[config.mk]
export PLATFORM = ihp-sg13g2
export DESIGN_NAME = cache_fill_fsm
export DESIGN_NICKNAME = d
export VERILOG_FILES = /design/src/rtl/cache_pkg.sv /design/src/rtl/line_word_counter.sv /design/src/rtl/cache_fill_fsm.sv
export SDC_FILE = /design/constraint.sdc
export NUM_CORES = 1
export LEC_CHECK = 0
export BUFFER_PORTS_ARGS = -buffer_cell sg13g2_buf_1
export CAP_MARGIN = 25
export CORE_UTILIZATION = 40
export CTS_CLUSTER_SIZE = 6
export DETAILED_ROUTE_END_ITERATION = 8
export PLACE_DENSITY = 0.77
export SLEW_MARGIN = 20
export SYNTH_ARGS = -nofsm -noshare
export SYNTH_HDL_FRONTEND = slang
export SYNTH_SLANG_ARGS = --single-unit
[constraint.sdc]
create_clock -name clk -period 1.2 [get_ports clk]
set_input_delay 0.18 -clock clk [delete_from_list [all_inputs] [get_ports clk]]
set_output_delay 0.18 -clock clk [all_outputs]
set_load 0.01 [all_outputs]
[src/rtl/cache_pkg.sv]
// rtl/cache_pkg.sv - shared state type, width helpers and default sizes for the cache fill controller
package cache_pkg;

  localparam int DEF_ADDR_W = 16;
  localparam int DEF_DATA_W = 16;
  localparam int DEF_WORDS  = 8;

  typedef enum logic [1:0] {
    IDLE = 2'd0,
    WB   = 2'd1,
    FILL = 2'd2
  } fill_state_e;

  // word index width inside a line
  function automatic int idx_w(input int words);
    return $clog2(words);
  endfunction

  // byte offset width inside a line
  function automatic int off_w(input int words, input int data_w);
    return $clog2(words) + $clog2(data_w / 8);
  endfunction

  // tag width left above the line offset
  function automatic int tag_w(input int addr_w, input int words, input int data_w);
    return addr_w - off_w(words, data_w);
  endfunction

endpackage

[src/rtl/line_word_counter.sv]
// rtl/line_word_counter.sv - per-line word counter with sync clear and saturation at WORDS
module line_word_counter import cache_pkg::*; #(
  parameter  int WORDS = DEF_WORDS,
  localparam int CNT_W = idx_w(WORDS) + 1
) (
  input  logic             clk,
  input  logic             rst,
  input  logic             clr,
  input  logic             en,
  output logic [CNT_W-1:0] count
);

  localparam logic [CNT_W-1:0] FULL = CNT_W'(WORDS);

  // Count enabled events, holding at WORDS once the whole line has been seen
  always_ff @(posedge clk) begin
    if (rst || clr) begin
      count <= '0;
    end else if (en && (count != FULL)) begin
      count <= count + CNT_W'(1);
    end
  end

endmodule

[src/rtl/cache_fill_fsm.sv]
// rtl/cache_fill_fsm.sv - cache line fill controller; dirty-victim writeback enabled by CACHE_FILL_WB_EN
module cache_fill_fsm import cache_pkg::*; #(
  parameter  int ADDR_W = DEF_ADDR_W,
  parameter  int DATA_W = DEF_DATA_W,
  parameter  int WORDS  = DEF_WORDS,
  localparam int IDX_W  = idx_w(WORDS),
  localparam int OFF_W  = off_w(WORDS, DATA_W),
  localparam int TAG_W  = tag_w(ADDR_W, WORDS, DATA_W)
) (
  input  logic              clk,
  input  logic              rst,
  input  logic              miss_detected,
  input  logic [ADDR_W-1:0] miss_address,
  input  logic              victim_dirty,
  input  logic [TAG_W-1:0]  victim_tag,
  input  logic [DATA_W-1:0] victim_data,
  input  logic [DATA_W-1:0] memory_data,
  input  logic              memory_data_valid,
  output logic              fsm_busy,
  output logic              mem_enable,
  output logic              mem_write,
  output logic [ADDR_W-1:0] memory_address,
  output logic [DATA_W-1:0] memory_wdata,
  output logic              write_data_array,
  output logic [IDX_W-1:0]  fill_word,
  output logic [IDX_W-1:0]  victim_word,
  output logic              write_tag_array,
  output logic              fill_done
);

  localparam int CNT_W  = IDX_W + 1;
  localparam int BYTE_W = OFF_W - IDX_W;
  localparam logic [CNT_W-1:0] LAST = CNT_W'(WORDS - 1);
  localparam logic [CNT_W-1:0] FULL = CNT_W'(WORDS);

  fill_state_e      state_q, state_d;
  logic [TAG_W-1:0] miss_tag_q;
  logic [CNT_W-1:0] iss, rcv;
  logic             start, iss_clr, iss_en, rcv_en;

`ifdef CACHE_FILL_WB_EN
  logic [TAG_W-1:0] vic_tag_q;
`endif

  // The data array consumes memory_data directly; only its strobe and index come from here
  logic unused_bits;
`ifdef CACHE_FILL_WB_EN
  assign unused_bits = ^{miss_address[OFF_W-1:0], memory_data};
`else
  assign unused_bits = ^{miss_address[OFF_W-1:0], memory_data, victim_dirty, victim_tag, victim_data};
`endif

  line_word_counter #(.WORDS(WORDS)) u_iss (
    .clk   (clk),
    .rst   (rst),
    .clr   (iss_clr),
    .en    (iss_en),
    .count (iss)
  );

  line_word_counter #(.WORDS(WORDS)) u_rcv (
    .clk   (clk),
    .rst   (rst),
    .clr   (start),
    .en    (rcv_en),
    .count (rcv)
  );

  // State register plus line tags captured in the detection cycle
  always_ff @(posedge clk) begin
    if (rst) begin
      state_q    <= IDLE;
      miss_tag_q <= '0;
`ifdef CACHE_FILL_WB_EN
      vic_tag_q  <= '0;
`endif
    end else begin
      state_q <= state_d;
      if (start) begin
        miss_tag_q <= miss_address[ADDR_W-1:OFF_W];
`ifdef CACHE_FILL_WB_EN
        vic_tag_q  <= victim_tag;
`endif
      end
    end
  end

  // Next state, request issue and fill receive; everything held low in a reset cycle
  always_comb begin
    state_d          = state_q;
    start            = 1'b0;
    iss_clr          = 1'b0;
    iss_en           = 1'b0;
    rcv_en           = 1'b0;
    fsm_busy         = 1'b0;
    mem_enable       = 1'b0;
    mem_write        = 1'b0;
    memory_address   = '0;
    memory_wdata     = '0;
    write_data_array = 1'b0;
    fill_word        = '0;
    victim_word      = '0;
    write_tag_array  = 1'b0;
    fill_done        = 1'b0;
    if (!rst) begin
      case (state_q)
        IDLE: begin
          if (miss_detected) begin
            fsm_busy = 1'b1;
            start    = 1'b1;
            iss_clr  = 1'b1;
`ifdef CACHE_FILL_WB_EN
            state_d  = victim_dirty ? WB : FILL;
`else
            state_d  = FILL;
`endif
          end
        end
`ifdef CACHE_FILL_WB_EN
        WB: begin
          fsm_busy       = 1'b1;
          mem_enable     = 1'b1;
          mem_write      = 1'b1;
          victim_word    = iss[IDX_W-1:0];
          memory_wdata   = victim_data;
          memory_address = ADDR_W'({vic_tag_q, iss[IDX_W-1:0]}) << BYTE_W;
          iss_en         = 1'b1;
          if (iss == LAST) begin
            iss_clr = 1'b1;
            state_d = FILL;
          end
        end
`endif
        FILL: begin
          fsm_busy = 1'b1;
          if (iss != FULL) begin
            mem_enable     = 1'b1;
            memory_address = ADDR_W'({miss_tag_q, iss[IDX_W-1:0]}) << BYTE_W;
            iss_en         = 1'b1;
          end
          if (memory_data_valid && (rcv != FULL)) begin
            write_data_array = 1'b1;
            fill_word        = rcv[IDX_W-1:0];
            rcv_en           = 1'b1;
            if (rcv == LAST) begin
              write_tag_array = 1'b1;
              fill_done       = 1'b1;
              state_d         = IDLE;
            end
          end
        end
        default: state_d = IDLE;
      endcase
    end
  end

endmodule

**Word level (Yosys, flattened, before mapping)**

Cells that the tools add are included.

- Register bits after elaboration: 22
- Bits of input ports: 65
- Output and inout bits: 44
- Logic and storage cells: 44

- $add $sub $neg: 2
- Equality and inequality tests: 7
- Multiplexer cells: 25
- Reduce and logical (&&, ||, !) cells: 6

Operator list:

| kind | count |
|---|---|
| 16-bit 2-to-1 mux | 3 |
| 1-bit 2-to-1 mux | 14 |
| 3-bit 2-to-1 mux | 3 |
| 4-bit by 1-bit adder with 4-bit output, second input constant | 2 |
| 4-bit inequality test, second input constant | 2 |
| 2-bit 2-to-1 mux | 3 |
| 2-bit inequality test, second input constant | 3 |
| 4-bit by 3-bit == test with 1-bit output, second input constant | 1 |
| 2-bit case mux with 2 select lines | 1 |
| 1-bit logical AND | 3 |
| 3-bit AND reduction | 1 |
| 2-bit == test, second input constant | 1 |
| 2-bit logical NOT | 1 |
| 1-bit case mux with 2 select lines | 1 |
| 1-bit logical OR | 1 |

**Depth between registers and ports, before layout**

Gate-level depths: netlist (run 1).

- Depth in word-level cells: 6
- Depth in mapped cells: 5
- Depth with buffers taken out: 3

**Modules after synthesis**

From an unflattened synthesis (run 1), not the netlist that was laid out.

- Cells, all modules: 141
- Area total of the unflattened synthesis: 2,235.3 um2

By module, submodules not included:

| module | instances | cells an instance | area each (um2) | sequential area each (um2) |
|---|---|---|---|---|
| cache_fill_fsm | 1 | 103 | 1,538.6 | 636.9 |
| line_word_counter | 2 | 19 | 348.4 | 196.0 |

**Least setup slack after synthesis (run 1)**

Ideal clock, no wire load.

- Path type: reg2out
- Start: reg state_q[1]
- End: out write_tag_array
- Arrival: 803 ps
- Data required time: 1,020 ps
- Slack: 217 ps
- Cell stages (with the launch flop): 6
- Buffers on the path: 2
- Path through: dfrbpq_1 > buf_8 > nand4_1 > or3_1 > nor2_1 > buf_1

- Longest elaborated chain between the ends: 3

Ends and longest elaborated chain:

| what | line | text |
|---|---|---|
| from (decl) | cache_fill_fsm.sv:36 | `fill_state_e state_q, state_d;` |
| from (signal assigned) | cache_fill_fsm.sv:78 | `state_q <= state_d;` |
| 2-bit == test | - |  |
| 1-bit 2-to-1 mux (2 in a row) | - |  |
| to (decl) | cache_fill_fsm.sv:27 | `output logic write_tag_array,` |

Every way passes these cells.

**Worst setup path in the final report (run 1)**

- Start: reg state_q[1]
- End: out fill_word[2]

- Longest elaborated chain between the ends: 3

Ends and longest elaborated chain:

| what | line | text |
|---|---|---|
| 2-bit == test | cache_fill_fsm.sv:106 | `case (state_q)` |
| 3-bit 2-to-1 mux | cache_fill_fsm.sv:106 |  |
| 3-bit 2-to-1 mux | cache_fill_fsm.sv:105 | `if (!rst) begin` |
| to (decl) | cache_fill_fsm.sv:25 | `output logic [IDX_W-1:0] fill_word,` |

Every way passes these cells.

==> results of run 1 <==
==> routing by layer <==
layer	track usage (%)	part of all wire (%)
Metal2	15.99	64
Metal4	0	0.22
Metal5	0	0
Metal3	6.953	36
==> placed cells by master, fill, tap and decap left out <==
cell and n:
dfrbpq_1 18, xnor2_1 1, nor2_1 5, nand2_1 26, inv_1 22, tiehi 21
nor2b_1 2, buf_1 45, nor3_1 14, nor2_2 1, tielo 21, nor2b_2 1
dfrbpq_2 3, and2_1 4, nand4_1 2, or3_1 3, and3_1 1, xor2_1 1
nor3_2 1, buf_4 6, nand3_1 3, mux2_1 1, buf_2 6, or2_1 2
nand2b_2 2, o21ai_1 5, nand3b_1 1, a21oi_1 18, nand2b_1 1
==> cell usage after synthesis, types with 2 or more instances <==
master | number | share of area, %
nand2b_2 | 2 | 1.3
o21ai_1 | 5 | 2.0
a21oi_1 | 18 | 7.2
or2_1 | 2 | 0.80
nand2_1 | 26 | 8.3
buf_1 | 24 | 7.7
or3_1 | 3 | 1.7
buf_8 | 2 | 2.1
nor2b_1 | 2 | 0.80
nand4_1 | 2 | 0.96
nor2_1 | 6 | 1.9
nor3_1 | 14 | 5.6
and2_1 | 4 | 1.6
inv_1 | 19 | 4.6
buf_2 | 3 | 1.2
nand3_1 | 3 | 1.2
dfrbpq_1 | 21 | 45
==> flip-flops by register name (all words and copies together) (netlist names) <==
register	count
u_rcv.count	4
miss_tag_q	12
u_iss.count	4
state_q	1
==> power by group through the flow <==
stage / registers [mW] / logic (mW) / clock network [mW]
floorplan: 0.997 / 0.101 / 0
global placement: 1.00 / 0.113 / 0
detailed placement: 1.00 / 0.116 / 0
CTS: 0.991 / 0.119 / 0.334
global route: 0.992 / 0.140 / 0.365
finish: 0.991 / 0.123 / 0.323
==> area by class of cell <==
type	count	area share (%)
clock buffers	5	2.594
clock inverters	3	0.5837
inverters	19	3.697
multi-input cells	95	31.13
flip-flops and latches	21	36.97
tie cells	42	10.89
repair buffers	52	14.14
==> worst paths after layout <==
kind	from	endpoint	depth (start not counted)	slack [ps]
setup / recovery	state_q[1]$_SDFFE_PP0P_	fill_word[2]	5	90
hold / removal	miss_address[9]	miss_tag_q[5]$_SDFFE_PP0P_	3	150
setup reg to reg	state_q[1]$_SDFFE_PP0P_	miss_tag_q[1]$_SDFFE_PP0P_	4	270
hold reg to reg	miss_tag_q[6]$_SDFFE_PP0P_	miss_tag_q[6]$_SDFFE_PP0P_	2	300
==> logic make-up after synthesis <==
| group | after synthesis | synth area share (%) |
|---|---|---|
| xor+xnor | 2 | 1.283 |
| compound gates | 23 | 9.222 |
| mux | 1 | 0.8019 |
| other cells | 2 | 0.6415 |
| flops | 21 | 45.47 |
| buf+inv | 48 | 15.56 |
| simple gates | 69 | 27.02 |
==> timing repair <==
item,CTS,global route
setup buffers,3,1
pin swaps,0,0
gates cloned,0,0
resized for setup,1,5
endpoints found under the hold margin,0,0
setup endpoints to repair,2,12
==> worst max-delay path, stage by stage (launching register included) <==
cell and delay, ps:
dfrbpq_2 230, buf_1 110, and2_1 100, o21ai_1 90, nor3_1 90, buf_1 110
==> stage by stage <==
stage	power (mW)	setup WS (ps)	area, sq um	std cells
after floorplan	1.098	217.1	2553	206
after global placement	1.113	169.5	2665	225
after detailed placement	1.118	143.5	2665	225
after CTS	1.444	4.584	2780	236
after global routing	1.497	4.419	2798	237
final	1.437	93.06	2798	237
==> impl_results.md, run 1 <==
* Result of the run: complete, no violations
* Final setup violation count at 0
* TritonRoute pass-1 iters at 4
* Die height at between 100 and 150 um
* Slew @ Worst Pin at 235.2 ps
* IR drop worst, VDD at between 3 and 4 mV
* Hold_ws at 150.6 ps
* Clock power share at 22.5%
* DRC Markers at 0
* Core Area at between 5000 and 6000 sq um
* Final core occ at 52.02%
* Tcrit/Tclk final at about 90%
* Fmax at between 0.9 and 1 GHz
* CTS tree: done
* CTS Buf Count at 5
* Area occupied by multi-input gates at 870.9 sq um
* N_taps at 0
* Via count at 1073
* Final worst path period need at 1107 ps
* CTS Root Cell: buf_4
* CTS Buffer Depth at 2
* Nets at 301
* Synth Cell Area at 2263 sq um
* Max Clock Skew at approximately 1.4 ps
* Mapped Cells at 166
* DR WL/cell at just under 20 um
* First-pass GRT wire length at 7322 um
* Pwr Density at 513.6 nW/um^2
* Initial antenna violation count at 0
* P_sw at 254.6 uW
* Initial drt markers at 59
* Synth-to-layout area growth at 23.66%
* PortBufs at 38
* Setup CP Type: reg -> out
* Yosys warns at 1
* Clock transition at the registers of the reported paths at 40 ps
* CTS sink count at 21
* Relative slew slack at around nine tenths
* Number of synthesized register bits at 21
* Final wirelength at 4604 um
* Final Hold Fails at 0
* Max-cap viol count at 0
* Slew Limit Fails at 0
* Ports at 109
* Diode count at 0
* Internal power at 1.182 mW
* Logic pwr share at 8.5%
* Critical path arrival at between 900 and 1000 ps
* CP endpoint kind: output port
* Final setup TNS at 0 ps
* Final ANT Viol Nets at 0
* Fillcell total at 329
* Main synth FF type: dfrbpq_1
* Largest net degree at the start of global routing at 9
* Seq/Total Area, Yosys at 45.47%
* Cts hold-fix bufs at 0
* Initial core utilization at 42.07%
* Post-DP HPWL at 3760 um
* DRT Metal2 WL at 2935 um
* Metal3 WL post-DR at 1658 um
* Synth unique cells at 27
* Hold Path Class: in -> reg
* Latest clock arrival within the worst-skew pair at roughly 190 ps
* Crit Path Max Fanout at 8
* Seq pwr share at 69.0%
* Metal4 wire len at around 10 um
* CP required at around 1000 ps
* Area occupied by registers at 1034 sq um
* GR Overflow Total at 0
* Die width at 110.2 um
* Sw frac at 17.72%
* Die area at 12150 sq um
* CP Launch Type: flop
* H-Tree Depth at 2
* Lkg Pwr at around 170 nW
* RSZ-0062 raised after global routing: no
* GPL Wtd Cong at 0.4674
* GR Util All Layers at 5.430%
* Num rows at 19
* Layout cell share with drive strength beyond 1 at 8.439%
* Max-fanout violation count at 0
* Avg Cell Area, Syn at 13.63 sq um
* Drt via density at 4.527
* Vias in the first global route at 1130
Note: power is estimated with default switching activity, not from simulation.
==> inputs of run 2 (changes only) <==
CORE_UTILIZATION = 38   (was 40)
clock period = 0.99 ns   (was 1.2 ns; I/O delays follow)
==> run 2 against run 1 <==
  * The flow now finishes with violations (setup timing)
  * Clock-buffer cell count stayed put
  * Total power is 22% higher
  * Via count is 8.8% higher
  * Non-clock buffer count is 18 higher
  * Critical path depth is 1 higher
  * Sequential power is 21% higher
  * Setup slack worse by 190 ps
==> impl_results.md, run 2 (synthesis results as in run 1) <==
* Worst R2R Setup Slack at 60 ps (-210 ps)
* Relative slew slack at 93.71% (+3.1 points)
* Post-DP HPWL at 3834 um (+2.0%)
* Drt via density at 4.576 (+1.1%)
* First-pass GRT wire length at 7322 um (unchanged)
* Fillcell total at 381 (+16%)
* Cts hold-fix bufs at 0 (unchanged)
* H-Tree Depth at 2 (unchanged)
* Layout cell share with drive strength beyond 1 at 21.18% (+13 points)
* Max Clock Skew at 6.585 ps (+5.195 ps)
* Final worst slack at -93.19 ps (-186.2 ps)
* CTS sink count at 21 (unchanged)
* Final setup TNS at -995.7 ps (-995.7 ps)
* Hold Path Class: in -> reg
* TritonRoute pass-1 iters at 4 (unchanged)
* Area occupied by multi-input gates at 936.2 sq um (+7.5%)
* PortBufs at 38 (unchanged)
* Fmax at roughly 0.92 GHz
* Slew @ Worst Pin at 157.7 ps (-77.50 ps)
* Max-fanout violation count at 0 (unchanged)
* Sw frac at 17.85% (+0.13 points)
* Via count at 1167 (+8.8%)
* Lkg Pwr at 176.4 nW (+5.6%)
* GR Util All Layers at 5.429% (about the same)
* Nets at 319 (+6.0%)
* Clock power share at 22.1% (-0.4 points)
* Ports at 109 (unchanged)
* Slowest cell delay on critical path at 180 ps (-50 ps)
* Pwr Density at 576.5 nW/um^2 (+12%)
* Final worst path period need at 1083 ps
* Most flops, register: miss_tag_q
* Largest net degree at the start of global routing at 9 (unchanged)
* Num rows at 20 (+1)
* Clock transition at the registers of the reported paths at 50 ps (about the same)
* N_taps at 0 (unchanged)
* Initial drt markers at 79 (+34%)
* WHS Endpoint: miss_tag_q[4]$_SDFFE_PP0P_
* Max-cap viol count at 0 (unchanged)
* Reg-to-Reg Start: state_q[1]$_SDFFE_PP0P_
* Vias in the first global route at 1166 (+3.2%)
* Result of the run: finished with violations
* Commonest cells after routing, fill and taps aside: buf_1, buf_2, nand2_1
* P_sw at 314.0 uW (+23%)
* Initial core utilization at 38.97% (-3.1 points)
* Seq pwr share at 68.3% (-0.7 points)
* CP endpoint kind: output port
* CP max-delay cell: dfrbpq_1
* Setup CP Type: reg -> out
* Hold path startpoint: miss_address[8]
* Die area at 12580 sq um (+3.6%)
* Latest clock arrival within the worst-skew pair at 190 ps (about the same)
* Tcrit/Tclk final at 109.4%
* CP Launch Type: flop
* CTS Buffer Depth at 2 (unchanged)
* Most common cell after layout, fill and taps aside: buf_1
* Critical Path Most Common Cell: buf_2
* Die width at 112.2 um (+1.8%)
* Max reg flops at 12 (unchanged)
* Worst Reg2Reg Path Length in Cells at 6 (+2)
* Logic pwr share at 9.6% (+1.1 points)
* R2R Path End: miss_tag_q[1]$_SDFFE_PP0P_
* Critical path arrival at 930 ps (about the same)
* Slew Limit Fails at 0 (unchanged)
* Failing checks: setup timing
* Crit Path Max Fanout at 3 (-5)
* Final Hold Fails at 0 (unchanged)
* Internal power at 1.445 mW (+22%)
* WHS Path Cells at 3 (unchanged)
* Final setup violation count at 17 (+17)
* Die height at 112.2 um (+1.8%)
* GR Overflow Total at 0 (unchanged)
* Post-placement setup slack at 21.04 ps (-122.4 ps)
* DR WL/cell at 20.15 um (+3.7%)
* CP required at 840 ps (-180 ps)
* CTS tree: done
* Crit path cell chain: or2_1 > nor3_2 > buf_2 > buf_1 > nor3_1 > buf_2
* IR drop worst, VDD at 5.881 mV (+81%)
* DRC Markers at 0 (unchanged)
* CTS Buf Count at 5 (unchanged)
* Diode count at 0 (unchanged)
* Final ANT Viol Nets at 0 (unchanged)
* Core Area at 5806 sq um (+8.0%)
* Initial antenna violation count at 0 (unchanged)
* CTS Root Cell: buf_4
* RSZ-0062 raised after global routing: yes
* Final core occ at 52.56% (+0.54 points)
* Synth-to-layout area growth at 34.88%
* Area occupied by registers at 1036 sq um (+0.18%)
* GPL Wtd Cong at 0.4731 (+1.2%)
* Final wirelength at 5139 um (+12%)
* Largest registers: miss_tag_q (12), u_iss.count (4), u_rcv.count (4)
[run 2: cell types whose count changed in the layout (fill, tap and decap cells not counted), moves of 5 or more]
cell | before | now
buf_1 | 45 | 40
buf_2 | 6 | 28
nor3_1 | 14 | 6
nor3_2 | 1 | 9
[run 2: layout make-up]
type,instances,share of cell area (%)
inverter,19,3.389
multi-input combinational,95,30.68
sequential,21,33.95
tie,42,9.988
clock inverter,3,0.5351
timing repair buffer,70,19.08
clock buffer,5,2.378
[run 2: how the worst max path moves through the flow]
stage | startpoint | endpoint | slack (ps)
2_1_floorplan | state_q[1]$_SDFFE_PP0P_ | write_tag_array | 40
3_3_place_gp | state_q[1]$_SDFFE_PP0P_ | miss_tag_q[6]$_SDFFE_PP0P_ | 50
3_5_place_dp | state_q[1]$_SDFFE_PP0P_ | miss_tag_q[1]$_SDFFE_PP0P_ | 20
4_1_cts | u_iss.count[2]$_SDFFE_PP0P_ | memory_address[5] | -80
5_1_grt | u_iss.count[1]$_SDFFE_PP0P_ | memory_address[11] | -160
6_report | u_iss.count[1]$_SDFFE_PP0P_ | memory_address[15] | -90
[run 2: timing repair]
action	4_1_cts	5_1_grt
pin swaps	4	8
setup endpoints to repair	17	33
cloned	0	0
setup buffers	12	7
endpoints found under the hold margin	0	0
gates resized for setup	25	19
[run 2: through the flow]
| step | instance area (sq um) | cells | power [mW] | hold WS (ps) |
|---|---|---|---|---|
| floorplan | 2553 | 206 | 1.331 | 252.2 |
| global placement | 2702 | 231 | 1.351 | 286.0 |
| detailed placement | 2702 | 231 | 1.355 | 290.3 |
| CTS | 2943 | 251 | 1.752 | 113.3 |
| global route | 3052 | 255 | 1.827 | 107.3 |
| finish | 3052 | 255 | 1.759 | 118.7 |
[run 2: worst max-delay path, delay by kind of cell (launching register included)]
family                 cells  cell delay (ps)
AND/OR/NAND/NOR            3              270
buffers and inverters      3              290
flip-flops                 1              180
[run 2: layer usage]
metal / vias up / GRT usage, % / routed length [um] / part of all wire [%]
Metal5: - / 0 / 0 / 0
Metal4: 0 / 0 / 137 / 2.7
Metal3: 26 / 6.992 / 1709 / 33
Metal2: 484 / 15.88 / 3293 / 64
Metal1: 657 / - / - / -
[run 2: power groups by stage]
stage               logic (mW)  registers (mW)  clock network [mW]
CTS                      0.151            1.20               0.401
finish                   0.169            1.20               0.388
detailed placement       0.141            1.21                   0
global placement         0.139            1.21                   0
global route             0.192            1.20               0.433
floorplan                0.122            1.21                   0
==> inputs of run 3 (changes only) <==
ABC_AREA = 1   (was default)
ABC_CLOCK_PERIOD_IN_PS = 990   (was default)
CORE_UTILIZATION = 37   (was 38)
MAX_ROUTING_LAYER = Metal4   (was default)
==> run 3 against run 2 <==
  * The run still ends with setup timing unresolved
  * Critical endpoint is now fill_done
  * Clock power shrank 2%
  * Sequential power barely moved
  * Area after synthesis down 6.6%
  * Critical path depth shrank 2
  * Cell area shrank 5.6%
  * Core utilization grew 1.0 points
  * Clock skew is 3.2 ps lower
==> impl_results.md, run 3 <==
* Mapped Cells at 156 (-6.0%)
* Post-synthesis cell type with the largest combined area: dfrbpq_1
* Vias in the first global route at 1111 (-4.7%)
* Seq/Total Area, Yosys at 48.67% (+3.2 points)
* Pwr Density at 607.3 nW/um^2 (+5.3%)
* Worst Setup EP: fill_done
* Avg Cell Area, Syn at 13.55 sq um (-0.59%)
* Number of synthesized register bits at 21 (unchanged)
* GRT Max-Usage Layer: Metal2
* Final setup TNS at -53.71 ps (+942.0 ps)
* Main combinational cell family by area after synthesis: simple AND/OR/NAND/NOR gates
* CP Launch Type: flop
* Top cells by area, synth: dfrbpq_1, nand2_1, buf_1
* Slew Limit Fails at 0 (unchanged)
* Initial core utilization at 39.30% (+0.34 points)
* Metal2 Use GR at 15.25% (-0.62 points)
* IR drop worst, VDD at 6.156 mV (+4.7%)
* Crit path cell chain: nand3_1 > nor3_2 > and2_1 > buf_2
* Largest registers: miss_tag_q (12), u_iss.count (4), u_rcv.count (4)
* Initial antenna violation count at 0 (unchanged)
* CTS Buf Count at 5 (unchanged)
* Layout cell share with drive strength beyond 1 at 25.51% (+4.3 points)
* H-Tree Depth at 2 (unchanged)
* Seq pwr share at 68.8% (+0.5 points)
* Die height at 110.6 um (-1.4%)
* GR Overflow Total at 0 (unchanged)
* PortBufs at 38 (unchanged)
* Final Hold Fails at 0 (unchanged)
* Multiplexer area fraction after synthesis at 0% (-0.80 points)
* XOR/XNOR Fraction of Synth Area at 1.373% (+0.090 points)
* Reg-to-Reg Start: u_rcv.count[1]$_SDFFE_PP0P_
* Max reg flops at 12 (unchanged)
* CP endpoint kind: output port
* Initial drt markers at 37 (-53%)
* N_taps at 0 (unchanged)
* Design Area, Final at 2881 sq um (-5.6%)
* Nets at 307 (-3.8%)
* Synth unique cells at 23 (-15%)
* Failing checks: setup timing
* Final ANT Viol Nets at 0 (unchanged)
* Simple-gate share of the synthesized area at 26.70% (-0.33 points)
* Final worst path period need at 1004 ps (-78.89 ps)
* Clock power share at 21.8% (-0.3 points)
* Critical Path Start: u_rcv.count[1]$_SDFFE_PP0P_
* Crit Path Max Fanout at 5 (+2)
* Critical path arrival at 860 ps (-70 ps)
* Slew @ Worst Pin at 132.6 ps (-25.12 ps)
* Hold_ws at 123.2 ps (+4.458 ps)
* Final worst slack at -14.30 ps (+78.89 ps)
* RSZ-0062 raised after global routing: yes
* DR WL/cell at 19.08 um (-5.3%)
* Drt via density at 4.263 (-6.8%)
* DP Area at 2560 sq um (-5.2%)
* Diode count at 0 (unchanged)
* Sw frac at 17.33% (-0.52 points)
* Synth top area share at 48.67% (+3.2 points)
* Metal4 Track Usage GR at 0.3942% (+0.39 points)
* Yosys warns at 1 (unchanged)
* CP max-delay cell: dfrbpq_2
* Largest net degree at the start of global routing at 9 (unchanged)
* Synth Cell Area at 2114 sq um (-6.6%)
* Core Area at 5378 sq um (-7.4%)
* Latest clock arrival within the worst-skew pair at 180 ps (about the same)
* DRC Markers at 0 (unchanged)
* First-pass GRT wire length at 7034 um (-3.9%)
* Post-DP HPWL at 3588 um (-6.4%)
* Final core occ at 53.58% (+1.0 points)
* TritonRoute pass-1 iters at 4 (unchanged)
* Fmax at 0.9957 GHz (+7.9%)
* Max-cap viol count at 0 (unchanged)
* Relative slew slack at 94.71% (+1.0 points)
* GPL Wtd Cong at 0.6254 (+32%)
* DP Cell Count at 218 (-5.6%)
* Final std cells w/o fill at 243 (-4.7%)
* Logic pwr share at 9.4% (-0.2 points)
* R2R Path End: u_rcv.count[3]$_SDFFE_PP0P_
* Num rows at 19 (-5.0%)
* Max Clock Skew at 3.346 ps (-3.239 ps)
* GR Util All Layers at 7.392% (+2.0 points)
* Worst Reg2Reg Path Length in Cells at 7 (+1)
* Post-synthesis compound-gate area fraction at 7.554% (-1.7 points)
* Cell with the most instances after synthesis: nand2_1
* Worst R2R Setup Slack at 60 ps (about the same)
* Most common cell after layout, fill and taps aside: buf_1
* Total Power at 1.750 mW (-0.54%)
* Max-fanout violation count at 0 (unchanged)
* Via count at 1036 (-11%)
* Final wirelength at 4636 um (-9.8%)
* Commonest cells after routing, fill and taps aside: buf_1, nand2_1, buf_2
* Clock transition at the registers of the reported paths at 40 ps (about the same)
* P_sw at 303.2 uW (-3.4%)
* Ports at 109 (unchanged)
* CTS Buffer Depth at 2 (unchanged)
* Die width at 110.6 um (-1.4%)
* Most flops, register: miss_tag_q
* Die area at 12230 sq um (-2.8%)
* Lkg Pwr at 164.6 nW (-6.7%)
* CTS tree: done
* GR Util Metal3 at 6.749% (-0.24 points)
* Post-placement setup slack at 8.927 ps (-12.12 ps)
* Tcrit/Tclk final at 101.4% (-8.0 points)
* CTS Root Cell: buf_4
* Internal power at 1.446 mW (about the same)
* Result of the run: finished with violations
* Synth-to-layout area growth at 36.31%
* CP required at 840 ps (about the same)
* Slowest cell delay on critical path at 220 ps (+40 ps)
* Setup CP Type: reg -> out
* CTS sink count at 21 (unchanged)
* Hold Path Class: in -> reg
* Final setup violation count at 5 (-12)
* Main synth FF type: dfrbpq_1
* Most frequent cells after synthesis: nand2_1, buf_1, dfrbpq_1, nor2_1, inv_1
## run 3: cell families (layout without fill, tap and decap cells)
| group | count (synthesis) | in the layout |
|---|---|---|
| AOI/OAI and AO/OA | 17 | 17 |
| xor gates and xnor gates | 2 | 2 |
| buffers and inverters | 45 | 92 |
| DFF | 21 | 21 |
| other | 2 | 42 |
| and+or+nand+nor | 69 | 69 |
## run 3: worst min-delay path by stage
| stage | from | to | depth (start not counted) | slack (ps) |
|---|---|---|---|---|
| after floorplan | miss_address[4] | miss_tag_q[0]$_SDFFE_PP0P_ | 2 | 250 |
| after global placement | miss_tag_q[7]$_SDFFE_PP0P_ | miss_tag_q[7]$_SDFFE_PP0P_ | 2 | 290 |
| after detailed placement | miss_tag_q[2]$_SDFFE_PP0P_ | miss_tag_q[2]$_SDFFE_PP0P_ | 2 | 290 |
| after CTS | miss_address[8] | miss_tag_q[4]$_SDFFE_PP0P_ | 3 | 120 |
| after global routing | miss_address[9] | miss_tag_q[5]$_SDFFE_PP0P_ | 3 | 120 |
| final | miss_address[8] | miss_tag_q[4]$_SDFFE_PP0P_ | 3 | 120 |
## run 3: power by group through the flow
| stage | sequential [mW] | clock [mW] | combinational [mW] |
|---|---|---|---|
| final | 1.20 | 0.381 | 0.165 |
| after global routing | 1.21 | 0.427 | 0.189 |
| after CTS | 1.20 | 0.391 | 0.151 |
| after detailed placement | 1.21 | 0 | 0.142 |
| after global placement | 1.21 | 0 | 0.140 |
| after floorplan | 1.21 | 0 | 0.112 |
## run 3: cell type report
cell class	count	area (sq um)
inverter	20	123.4
multi-input combinational	88	803.8
sequential	21	1041
timing repair buffer	64	518.9
tie	42	304.8
fill	328	2497
clock inverter	3	16.33
clock buffer	5	72.58
## run 3: metal layers
layer / wire length (um) / up-vias
Metal1: - / 601
Metal2: 2925 / 420
Metal3: 1561 / 15
Metal4: 149 / 0
Metal5: 0 / -
## run 3: repair_timing
action                                  CTS  global route
setup buffers                            13             9
endpoints found under the setup margin   19            22
gates resized for setup                  16            23
cloned                                    0             0
pin swaps                                 3             6
hold buffers                              0             0
## run 3: worst max-delay path: cells and delay by family, from the launching register on
kind / cells / cell delay [ps]
DFF: 1 / 220
buffers and inverters: 1 / 90
and+or+nand+nor: 3 / 370
